$ cat config.mk
export PLATFORM = ihp-sg13g2
export DESIGN_NAME = vrf_rd_sequencer
export DESIGN_NICKNAME = d
export VERILOG_FILES = /design/src/rtl/vrf_rd_sequencer.sv
export SDC_FILE = /design/constraint.sdc
export NUM_CORES = 1
export LEC_CHECK = 0
export BUFFER_PORTS_ARGS = -buffer_cell sg13g2_buf_2
export CORE_ASPECT_RATIO = 0.7
export CORE_MARGIN = 30
export CORE_UTILIZATION = 61
export DETAILED_ROUTE_END_ITERATION = 6
export PLACE_DENSITY = 0.95
export SETUP_SLACK_MARGIN = 0.15
export SYNTH_ARGS = -nofsm -noshare
export SYNTH_HDL_FRONTEND = slang
export SYNTH_SLANG_ARGS = --single-unit
$ cat constraint.sdc
create_clock -name clk -period 4 [get_ports clk]
set_input_delay 0.4 -clock clk [delete_from_list [all_inputs] [get_ports clk]]
set_output_delay 0.4 -clock clk [all_outputs]
set_load 0.02 [all_outputs]
$ cat src/rtl/vrf_rd_sequencer.sv
// Operand-fetch sequencer for the banked vector register file: walks a vector
// operation row by row, alternating src1/src2 row reads under a ready handshake.
module vrf_rd_sequencer #(
    parameter int NUM_BANKS = 8,
    parameter int ADDR_W    = 7,
    parameter int VLEN_W    = 10
) (
    input  logic                 clk,
    input  logic                 rstn,
    input  logic                 start,
    input  logic [ADDR_W-1:0]    src1_start_addr,
    input  logic [ADDR_W-1:0]    src2_start_addr,
    input  logic [VLEN_W-1:0]    vec_length,
    input  logic                 flush,
    input  logic                 op_ready,
    output logic                 rd_en,
    output logic [ADDR_W-1:0]    rd_addr,
    output logic [NUM_BANKS-1:0] rd_bank_mask,
    output logic                 rd_sel,
    output logic                 rd_last,
    output logic                 busy,
    output logic                 done
);

    localparam int BANK_W = $clog2(NUM_BANKS);
    localparam int ROW_W  = VLEN_W - BANK_W + 1;
    localparam logic [NUM_BANKS-1:0] ALL_BANKS = '1;

    typedef enum logic [1:0] {
        IDLE  = 2'd0,
        RD_S1 = 2'd1,
        RD_S2 = 2'd2,
        DONE  = 2'd3
    } state_e;

    state_e              state_q, state_d;
    logic [ROW_W-1:0]    row_q, row_d;
    logic [ROW_W-1:0]    rows_q, rows_d;
    logic [ADDR_W-1:0]   src1_q, src1_d;
    logic [ADDR_W-1:0]   src2_q, src2_d;
    logic [BANK_W-1:0]   rem_q, rem_d;

    logic [ROW_W-1:0]     rows_calc;
    logic                 last_row;
    logic [NUM_BANKS-1:0] row_mask;

    // Row count is ceil(len / NUM_BANKS); a partial tail row adds one.
    assign rows_calc = ROW_W'(vec_length >> BANK_W) + ROW_W'(|vec_length[BANK_W-1:0]);
    assign last_row  = (row_q == rows_q - ROW_W'(1));
    assign row_mask  = (last_row && (rem_q != '0)) ? ~(ALL_BANKS << rem_q) : ALL_BANKS;

    always_ff @(posedge clk or negedge rstn) begin
        if (!rstn) begin
            state_q <= IDLE;
            row_q   <= '0;
            rows_q  <= '0;
            src1_q  <= '0;
            src2_q  <= '0;
            rem_q   <= '0;
        end else begin
            state_q <= state_d;
            row_q   <= row_d;
            rows_q  <= rows_d;
            src1_q  <= src1_d;
            src2_q  <= src2_d;
            rem_q   <= rem_d;
        end
    end

    always_comb begin
        state_d = state_q;
        row_d   = row_q;
        rows_d  = rows_q;
        src1_d  = src1_q;
        src2_d  = src2_q;
        rem_d   = rem_q;
        unique case (state_q)
            IDLE: begin
                if (start) begin
                    src1_d  = src1_start_addr;
                    src2_d  = src2_start_addr;
                    rem_d   = vec_length[BANK_W-1:0];
                    rows_d  = rows_calc;
                    row_d   = '0;
                    state_d = (vec_length == '0) ? DONE : RD_S1;
                end
            end
            RD_S1: begin
                if (op_ready) state_d = RD_S2;
            end
            RD_S2: begin
                if (op_ready) begin
                    if (last_row) begin
                        state_d = DONE;
                    end else begin
                        row_d   = row_q + ROW_W'(1);
                        state_d = RD_S1;
                    end
                end
            end
            DONE: state_d = IDLE;
            default: state_d = IDLE;
        endcase
        // Abort wins over every transition, including a start seen in IDLE.
        if (flush) state_d = IDLE;
    end

    always_comb begin
        rd_en        = 1'b0;
        rd_sel       = 1'b0;
        rd_addr      = '0;
        rd_bank_mask = '0;
        rd_last      = 1'b0;
        busy         = (state_q != IDLE);
        done         = (state_q == DONE);
        unique case (state_q)
            RD_S1: begin
                rd_en        = 1'b1;
                rd_addr      = src1_q + ADDR_W'(row_q);
                rd_bank_mask = row_mask;
            end
            RD_S2: begin
                rd_en        = 1'b1;
                rd_sel       = 1'b1;
                rd_addr      = src2_q + ADDR_W'(row_q);
                rd_bank_mask = row_mask;
                rd_last      = last_row;
            end
            default: ;
        endcase
    end

endmodule

# ---- Yosys cells after proc, flatten, opt, wreduce, memory -nomap -nowiden
# Cells that the tools add are included.
dict set report classes {
  n_addsub 5
  n_eq_ne 10
  n_shift 1
  n_mux 17
  bitwise_logic 1
  reduce_logical 11
}
# op count
set op_table {}
lappend op_table {{8-bit 2-to-1 mux} 5}
lappend op_table {{8-bit one-hot mux with 2 select lines} 1}
lappend op_table {{7-bit adder} 2}
lappend op_table {{7-bit one-hot mux with 2 select lines} 1}
lappend op_table {{2-bit 2-to-1 mux} 6}
lappend op_table {{10-bit logical NOT} 1}
lappend op_table {{3-bit inequality test (second input constant)} 3}
lappend op_table {{7-bit by 1-bit adder with 8-bit output} 1}
lappend op_table {{8-bit by 1-bit adder with 8-bit output (second input constant)} 1}
lappend op_table {{8-bit == test} 1}
lappend op_table {{8-bit inverter} 1}
lappend op_table {{2-bit one-hot mux with 4 select lines} 1}
lappend op_table {{8-bit by 3-bit left shift with 8-bit output (first input constant)} 1}
lappend op_table {{8-bit by 1-bit subtractor with 8-bit output (second input constant)} 1}
lappend op_table {{2-bit inequality test (second input constant)} 3}
lappend op_table {{2-bit == test (second input constant)} 2}
lappend op_table {{4-bit AND reduction} 1}
lappend op_table {{2-bit nonzero test} 2}
lappend op_table {{1-bit 2-to-1 mux} 3}
lappend op_table {{3-bit AND reduction} 1}
lappend op_table {{3-bit nonzero test} 1}
lappend op_table {{3-bit OR reduction} 1}
lappend op_table {{2-bit by 1-bit == test with 1-bit output (second input constant)} 1}
lappend op_table {{2-bit logical NOT} 1}
lappend op_table {{other kinds (3)} 3}
dict set report totals {
  ff_bits 35
  in_bits 29
  out_inout_bits 20
}

# ---- Longest topological paths before layout
# Gate-level depths: netlist of the first run.
dict set report depth {
  depth_word 6
  mapped_depth 11
}

# ---- Worst setup path before layout of the first run
# OpenSTA, ideal clock, no wires.
dict set report synth_path {
  path_type {flip-flop to output port}
  startpoint {reg state_q[0]}
  endpoint {out rd_addr[6]}
  t_arrival_ns 1.373
  setup_slack_ns 2.227
  stages_incl_launch_ff 12
  n_path_buf 2
  cell_sequence {dfrbpq_1 nand2b_1 buf_4 inv_4 buf_4 mux2_1 a221oi_1 o21ai_1 and4_1 nor4_2 a21oi_1 nand2b_1}
}
dict set report synth_between {
  elab_chain_cells 2
}
# item line_no
set synth_lines {}
lappend synth_lines {{from (decl)} 36} ;# state_e state_q, state_d;
lappend synth_lines {{from (signal assigned)} 61} ;# state_q <= state_d;
lappend synth_lines {{2-bit == test / 2-bit by 1-bit == test with 1-bit output (equally long branches)} 116} ;# unique case (state_q)
lappend synth_lines {{7-bit one-hot mux with 2 select lines (*)} 116}
lappend synth_lines {{to (decl)} 17} ;# output logic [ADDR_W-1:0] rd_addr,
# Mark *: on every way between the ends. The rest lies on a longest branch, timed or not.

# ---- Final worst setup path of the first run
# Same ends and word-level chain as after synthesis.

==> run summary, run 1 <==
Status -> finished clean
Combinational power share -> 0.214
Number of global-route vias before repair -> 2297
Inserted Diodes -> 0
Nets@finish -> 394
Yosys cell types -> 30
Gr ovfl total -> 0
Area share of the largest cell type after synthesis -> 0.387
Synthesized area per cell -> 14.7 µm²
Leakage -> 147 nW
DIE HEIGHT -> 131 µm
Hold Buf Count CTS -> 0
Initial Util -> 0.643
Wire per inst -> 25.3 µm
Setup TNS -> 0 ns
Placement Setup Slack -> 1.84 ns
Min-Delay Endpoint -> state_q[1]
Num CTS Buffers -> 9
Post-Synthesis Cells -> 302
Crit path arrival time -> 2.03 ns
CP Max Fanout -> 8
Crit Reg-Reg Endpoint -> row_q[6]
DR vias -> 2251
Pins Over Slew Limit -> 0
Final worst setup slack -> 1.57 ns
R2R depth -> 9
Synth top area cells -> dfrbpq_1 (39%), mux2_1 (8.6%), nand2_1 (6.5%), o21ai_1 (6.1%), xnor2_1 (4.9%)
DRT Pass-1 Iters -> 4
Finished Cell Area -> 5020 µm²
Worst Hold Launch -> flush
Tcrit/Tclk final -> 0.607
Cell count of the worst hold path -> 2
Reg2Reg Launch Point -> rows_q[0]
Worst vdd ir -> 2.52 mV
Worst-Skew Late Latency -> 0.23 ns
CP endpoint kind -> output pin
Proportion of layout cells with a drive suffix above 1 -> 0.171
Internal -> 0.000707 W
Critical Path Max Stage Delay -> 0.29 ns
R2R Setup Slk -> 2.03 ns
P_sw -> 0.000227 W
DP Area -> 4860 µm²
Pins over their fanout limit -> 0
Area grow syn2layout -> 13.2%
Die width -> 162 µm
CP Cell Sequence -> nand2b_1 > inv_4 > buf_1 > mux2_1 > a221oi_1 > nor3_1 > nor4_2 > a21oi_1 > nand2b_1 > buf_2
CP required -> 3.60 ns
Critical path type -> flop to output pin
CTS root buf -> buf_4
Cell mode on critical path -> nand2b_1
Core area -> 6890 µm²
Drt drc -> 0
Register area share after synthesis -> 0.387
Slew HR -> 0.834
Fmax -> 412 MHz
PwrDens -> 186 nW/µm²
Top-count cell post-synth -> nand2_1
Initial DRC count -> 149
CTS tree -> done
H-tree depth -> 3
Setup bufs post-CTS -> 0
Slew @ Worst Pin -> 0.416 ns
Sequential cell fraction of total power -> 0.599
Slowest cell on crit path -> a221oi_1
CTS Sinks -> 35
Final wirelength -> 9320 µm
Pwr Total -> 0.000934 W
Routability cong. -> 0.516
Clock slew at reported path FFs -> 0.04 ns
Drt via density -> 6.12
Tightest Hold Check Type -> primary input to flop
Synthesized area -> 4430 µm²
Clock Power Share -> 0.187
Core Rows -> 18
First-pass GRT wire length -> 14400 µm
Post-layout minimum cycle time -> 2.43 ns
CP Launch Type -> flop
Die Area -> 21300 µm²
Largest net degree at the start of global routing -> 9
Tapcell Cnt -> 0
Gr usage total -> 0.0594
Final setup viols -> 0
Post-synth top cells -> nand2_1 (40), dfrbpq_1 (35), o21ai_1 (30)
Dpl hpwl -> 7600 µm
Antenna violations before repair -> 0
Clk buf depth -> 2
Top FF cell, synth -> dfrbpq_1
Dominant cell type by area after synthesis -> dfrbpq_1
IO Pins -> 49
Antenna violation net count after detailed routing -> 0
RSZ-0062 raised after global routing -> no
Sw frac -> 0.243
Syn_nets -> 331
Buffers on Ports -> 48
Yosys reg bits -> 35
Syn. warnings -> 1
Post-layout util -> 0.728
CTS resizes -> 0
Final Skew -> 0.00572 ns
# Max-Cap Violations -> 0
Final Hold Viols -> 0
sequential cells by signal, summed over array words and instances, names as in the netlist:
name     count
row_q        8
rows_q       8
src1_q       7
src2_q       7
rem_q        3
state_q      2
layout by cell type, fill, tap and decap left out, types with 2 or more instances in the layout:
cell	netlist	final
buf_2	0	48
nand4_1	6	6
nand2b_1	5	5
nand3_1	12	12
a22oi_1	4	4
or2_1	4	4
and2_1	10	10
xnor2_1	15	15
nor2b_1	7	7
a221oi_1	3	3
o21ai_1	30	30
nor3_1	10	10
mux2_2	2	2
xor2_1	11	11
buf_1	8	16
a21oi_1	14	14
dfrbpq_1	35	35
nor4_2	3	3
nor2_1	28	28
mux2_1	21	21
a21o_1	4	4
nand2_1	40	40
inv_1	18	23
nor4_1	2	2
and3_1	2	2
buf_4	3	9
power by group through the flow:
stage / Sequential (W) / Clock, W / Combinational [W]
finish: 0.000559 / 0.000175 / 0.000200
detailed placement: 0.000565 / 0 / 0.000198
CTS: 0.000560 / 0.000176 / 0.000200
global route: 0.000564 / 0.000191 / 0.000217
floorplan: 0.000555 / 0 / 0.000140
global placement: 0.000563 / 0 / 0.000190
kinds of logic after synthesis:
logic type                count (synthesis)  share of synthesized area
AOI/OAI and AO/OA                        55                      0.121
xor gates and xnor gates                 26                     0.0851
buffers and inverters                    31                     0.0528
DFF                                      35                      0.387
muxes                                    23                     0.0950
and+or+nand+nor                         132                      0.259
worst max-delay path, delay by kind of cell (launching register included):
kind,cells,cell delay (ns)
mux,1,0.26
simple gates,4,0.59
compound gates,2,0.35
buf+inv,3,0.37
flops,1,0.21
per-stage QoR:
stage | hold WS [ns] | instances
final | 0.289 | 368
after global routing | 0.270 | 368
after CTS | 0.281 | 368
after detailed placement | 0.303 | 354
after global placement | 0.299 | 354
after floorplan | 0.270 | 302
metal layers:
layer / wire length [µm] / track usage / up-vias / share of wire
Metal3: 4090 / 0.0960 / 70 / 0.44
Metal5: 0 / 0 / - / 0
Metal1: - / - / 1181 / -
Metal4: 342 / 0 / 0 / 0.037
Metal2: 4880 / 0.147 / 1000 / 0.52
worst max-delay path by stage:
stage,end,slack [ns],from
after global routing,rd_addr[6],1.43,state_q[0]
after detailed placement,rd_addr[6],1.84,state_q[0]
after CTS,rd_addr[6],1.58,state_q[0]
final,rd_addr[6],1.57,state_q[0]
after global placement,rd_addr[6],1.92,state_q[0]
after floorplan,rd_addr[6],2.23,state_q[0]
cell type report:
cell class | instances | area (µm²)
clock buffers | 9 | 131
clock inverters | 5 | 27.2
fillers | 324 | 1870
inverters | 19 | 109
multi-input cells | 236 | 2480
flip-flops and latches | 35 | 1710
repair buffers | 64 | 552
(Power assumes the default switching activity.)
==> run 2, diff against run 1 <==
--- a/config.mk
+++ b/config.mk
@@ -5,12 +5,13 @@
 export SDC_FILE = /design/constraint.sdc
 export NUM_CORES = 1
 export LEC_CHECK = 0
+export ABC_AREA = 1
 export BUFFER_PORTS_ARGS = -buffer_cell sg13g2_buf_2
 export CORE_ASPECT_RATIO = 0.7
 export CORE_MARGIN = 30
-export CORE_UTILIZATION = 61
+export CORE_UTILIZATION = 51
 export DETAILED_ROUTE_END_ITERATION = 6
-export PLACE_DENSITY = 0.95
+export PLACE_DENSITY = 0.9
 export SETUP_SLACK_MARGIN = 0.15
 export SYNTH_ARGS = -nofsm -noshare
 export SYNTH_HDL_FRONTEND = slang
==> constraint.sdc (replaced) <==
create_clock -name clk -period 2.1 [get_ports clk]
set_input_delay 0.21 -clock clk [delete_from_list [all_inputs] [get_ports clk]]
set_output_delay 0.21 -clock clk [all_outputs]
set_load 0.02 [all_outputs]
==> run 2 against run 1 <==
Compared with the run above:
- clock-buffer cell count is the same
- combinational power increased to 4.9 times the previous value
- critical endpoint unchanged
- sequential power increased by 130%
- register-to-register slack lost 1.5 ns
- area after synthesis down 8.6%
- final area decreased by 4.2%
- largest cell class unchanged
- routed wire length decreased by 4.4%
- worst setup slack worse by 1.3 ns
- clock skew shrank 0.0022 ns
- largest power group unchanged
- flip-flop and latch count unchanged
==> run summary, run 2 <==
Clock slew at reported path FFs -> 0.04 ns (about the same)
Dpl hpwl -> 7140 µm (was 7600 µm)
Die width -> 167 µm (was 162 µm)
Worst-Skew Late Latency -> 0.23 ns (about the same)
Final Skew -> 0.00354 ns (was 0.00572 ns)
Pins over their fanout limit -> 0 (unchanged)
IO Pins -> 49 (unchanged)
Yosys reg bits -> 35 (unchanged)
Syn_nets -> 321 (was 331)
Post-synth top cells -> nand2_1 (57), inv_1 (39), dfrbpq_1 (35) (was nand2_1 (40), dfrbpq_1 (35), o21ai_1 (30))
Critical Path Start -> state_q[0] (unchanged)
Routability cong. -> 0.528 (was 0.516)
Wire per inst -> 23.9 µm (was 25.3 µm)
Most frequent cells in the layout -> nand2_1 (54), buf_2 (49), inv_1 (42) (was buf_2 (48), nand2_1 (40), dfrbpq_1 (35))
R2R Setup Slk -> 0.49 ns (was 2.03 ns)
Gr ovfl total -> 0 (unchanged)
Nets@finish -> 399 (was 394)
Clk buf depth -> 2 (unchanged)
Crit path arrival time -> 1.66 ns (was 2.03 ns)
Leakage -> 197 nW (was 147 nW)
H-tree depth -> 3 (unchanged)
Top-count cell post-synth -> nand2_1 (unchanged)
Hold Buf Count CTS -> 0 (unchanged)
RSZ-0062 raised after global routing -> yes (was no)
Synthesized area -> 4050 µm² (was 4430 µm²)
Gr usage total -> 0.0534 (was 0.0594)
CP endpoint kind -> output pin (unchanged)
Buffers on Ports -> 48 (unchanged)
Setup TNS -> 0 ns (unchanged)
Die Area -> 22400 µm² (was 21300 µm²)
Number of fill cells -> 423 (was 324)
Register area share after synthesis -> 0.423 (was 0.387)
Antenna violations before repair -> 0 (unchanged)
Final worst setup slack -> 0.232 ns (was 1.57 ns)
Num CTS Buffers -> 9 (unchanged)
Syn. warnings -> 1 (unchanged)
Status -> finished clean (unchanged)
# Max-Cap Violations -> 0 (unchanged)
Tightest Hold Check Type -> primary input to flop (unchanged)
Top FF cell, synth -> dfrbpq_1 (unchanged)
Drt via density -> 5.68 (was 6.12)
PwrDens -> 543 nW/µm² (was 186 nW/µm²)
CP Max Fanout -> 6 (was 8)
CTS root buf -> buf_4 (unchanged)
Core area -> 7620 µm² (was 6890 µm²)
Initial Util -> 0.532 (was 0.643)
Fmax -> 535 MHz
Proportion of layout cells with a drive suffix above 1 -> 0.217 (was 0.171)
Antenna violation net count after detailed routing -> 0 (unchanged)
Synthesized area per cell -> 13.9 µm² (was 14.7 µm²)
CP required -> 1.89 ns (was 3.60 ns)
Area grow syn2layout -> 18.6% (was 13.2%)
DRT Pass-1 Iters -> 4 (unchanged)
DIE HEIGHT -> 135 µm (was 131 µm)
Tapcell Cnt -> 0 (unchanged)
Multi-input logic area -> 2080 µm² (was 2480 µm²)
Number of global-route vias before repair -> 2143 (was 2297)
Critical path type -> flop to output pin (unchanged)
Synth top area cells -> dfrbpq_1 (42%), nand2_1 (10%), mux2_1 (7.6%), inv_1 (5.2%), nand3_1 (4.9%) (was dfrbpq_1 (39%), mux2_1 (8.6%), nand2_1 (6.5%), o21ai_1 (6.1%), xnor2_1 (4.9%))
First-pass GRT wire length -> 13500 µm (was 14400 µm)
CTS Sinks -> 35 (unchanged)
Worst vdd ir -> 5.76 mV (was 2.52 mV)
Final setup viols -> 0 (unchanged)
CTS tree -> done (unchanged)
Top flop regs -> row_q (8), rows_q (8) (unchanged)
Dominant cell type by area after synthesis -> dfrbpq_1 (unchanged)
Register area -> 1720 µm² (was 1710 µm²)
Placement Setup Slack -> 0.377 ns (was 1.84 ns)
Final Hold Viols -> 0 (unchanged)
Largest net degree at the start of global routing -> 9 (unchanged)
Final wirelength -> 8910 µm (was 9320 µm)
Tcrit/Tclk final -> 0.890
DR vias -> 2120 (was 2251)
Commonest non-fill, non-tap cell in the layout -> nand2_1 (was buf_2)
Inserted Diodes -> 0 (unchanged)
CP Launch Type -> flop (unchanged)
Pins Over Slew Limit -> 0 (unchanged)
Slew HR -> 0.899 (was 0.834)
Post-Synthesis Cells -> 292 (was 302)
Area share of the largest cell type after synthesis -> 0.423 (was 0.387)
Post-layout minimum cycle time -> 1.87 ns
Reg2Reg Launch Point -> rows_q[1] (was rows_q[0])
Initial DRC count -> 124 (was 149)
Worst Hold Launch -> vec_length[1] (was flush)
Yosys cell types -> 28 (was 30)
Core Rows -> 19 (was 18)
Slew @ Worst Pin -> 0.252 ns (was 0.416 ns)
Drt drc -> 0 (unchanged)
-- run 2: power breakdown --
group          switching [W]  internal [W]  total [W]
combinational       0.000552      0.000426   0.000978
clock               0.000161      0.000164   0.000325
sequential          0.000101       0.00120    0.00131
-- run 2: stage by stage --
stage / cell area [µm²] / hold WS [ns] / power [W] / util / std cells
3_5_place_dp: 4520 / 0.306 / 0.00224 / 0.593 / 346
5_1_grt: 4800 / 0.148 / 0.00275 / 0.631 / 373
2_1_floorplan: 4050 / 0.271 / 0.00194 / - / 292
6_report: 4800 / 0.167 / 0.00261 / 0.631 / 373
4_1_cts: 4700 / 0.160 / 0.00258 / 0.616 / 362
3_3_place_gp: 4520 / 0.287 / 0.00220 / 0.593 / 346
-- run 2: area by class of cell --
type                       instances  area share
clock buffer                       9      0.0272
timing repair buffer              74       0.130
sequential                        35       0.358
clock inverter                     5     0.00566
multi-input combinational        210       0.432
inverter                          40      0.0472
-- run 2: routing by layer --
metal / vias to the layer above / share of wire / GRT usage / routed length, µm
Metal1: 1126 / - / - / -
Metal2: 923 / 0.54 / 0.134 / 4810
Metal3: 69 / 0.42 / 0.0856 / 3760
Metal4: 2 / 0.036 / 0.000813 / 318
Metal5: - / 0.0015 / 0 / 13
-- run 2: cells by family after synthesis --
kind of cell,count (synthesis),synth area share
AND/OR/NAND/NOR,141,0.292
AO/OA/AOI/OAI,38,0.0887
multiplexers,17,0.0761
XOR/XNOR,14,0.0502
flip-flops,35,0.423
buffers and inverters,47,0.0699
-- run 2: worst max-delay path: stages, from the launching register on --
cell      delay (ns)
dfrbpq_1        0.21
inv_4           0.05
nand2_2         0.10
nand2_2         0.05
nand3_1         0.13
a21oi_2         0.13
nand2_1         0.09
nand3_1         0.07
nand2_1         0.08
nand2_1         0.07
nand2_2         0.07
nand2_2         0.05
nand2_1         0.05
nand2_1         0.04
nand2_1         0.06
nor2b_1         0.06
buf_2           0.11
-- run 2: timing repair --
| action | 4_1_cts | 5_1_grt |
|---|---|---|
| gates cloned | 0 | 0 |
| hold endpoints to repair | 0 | 0 |
| gates resized for setup | 1 | 9 |
| pin swaps | 1 | 8 |
| endpoints found under the setup margin | 1 | 13 |
| setup buffers | 2 | 11 |
-- run 2: path summary, 6_finish.rpt --
check | to | cells past startpoint
max in group asynchronous | src1_q[5] | 3
max reg2reg | row_q[0] | 12
min reg2reg | src2_q[3] | 2
min | rem_q[1] | 3
min in group asynchronous | state_q[1] | 1
max | rd_addr[6] | 16
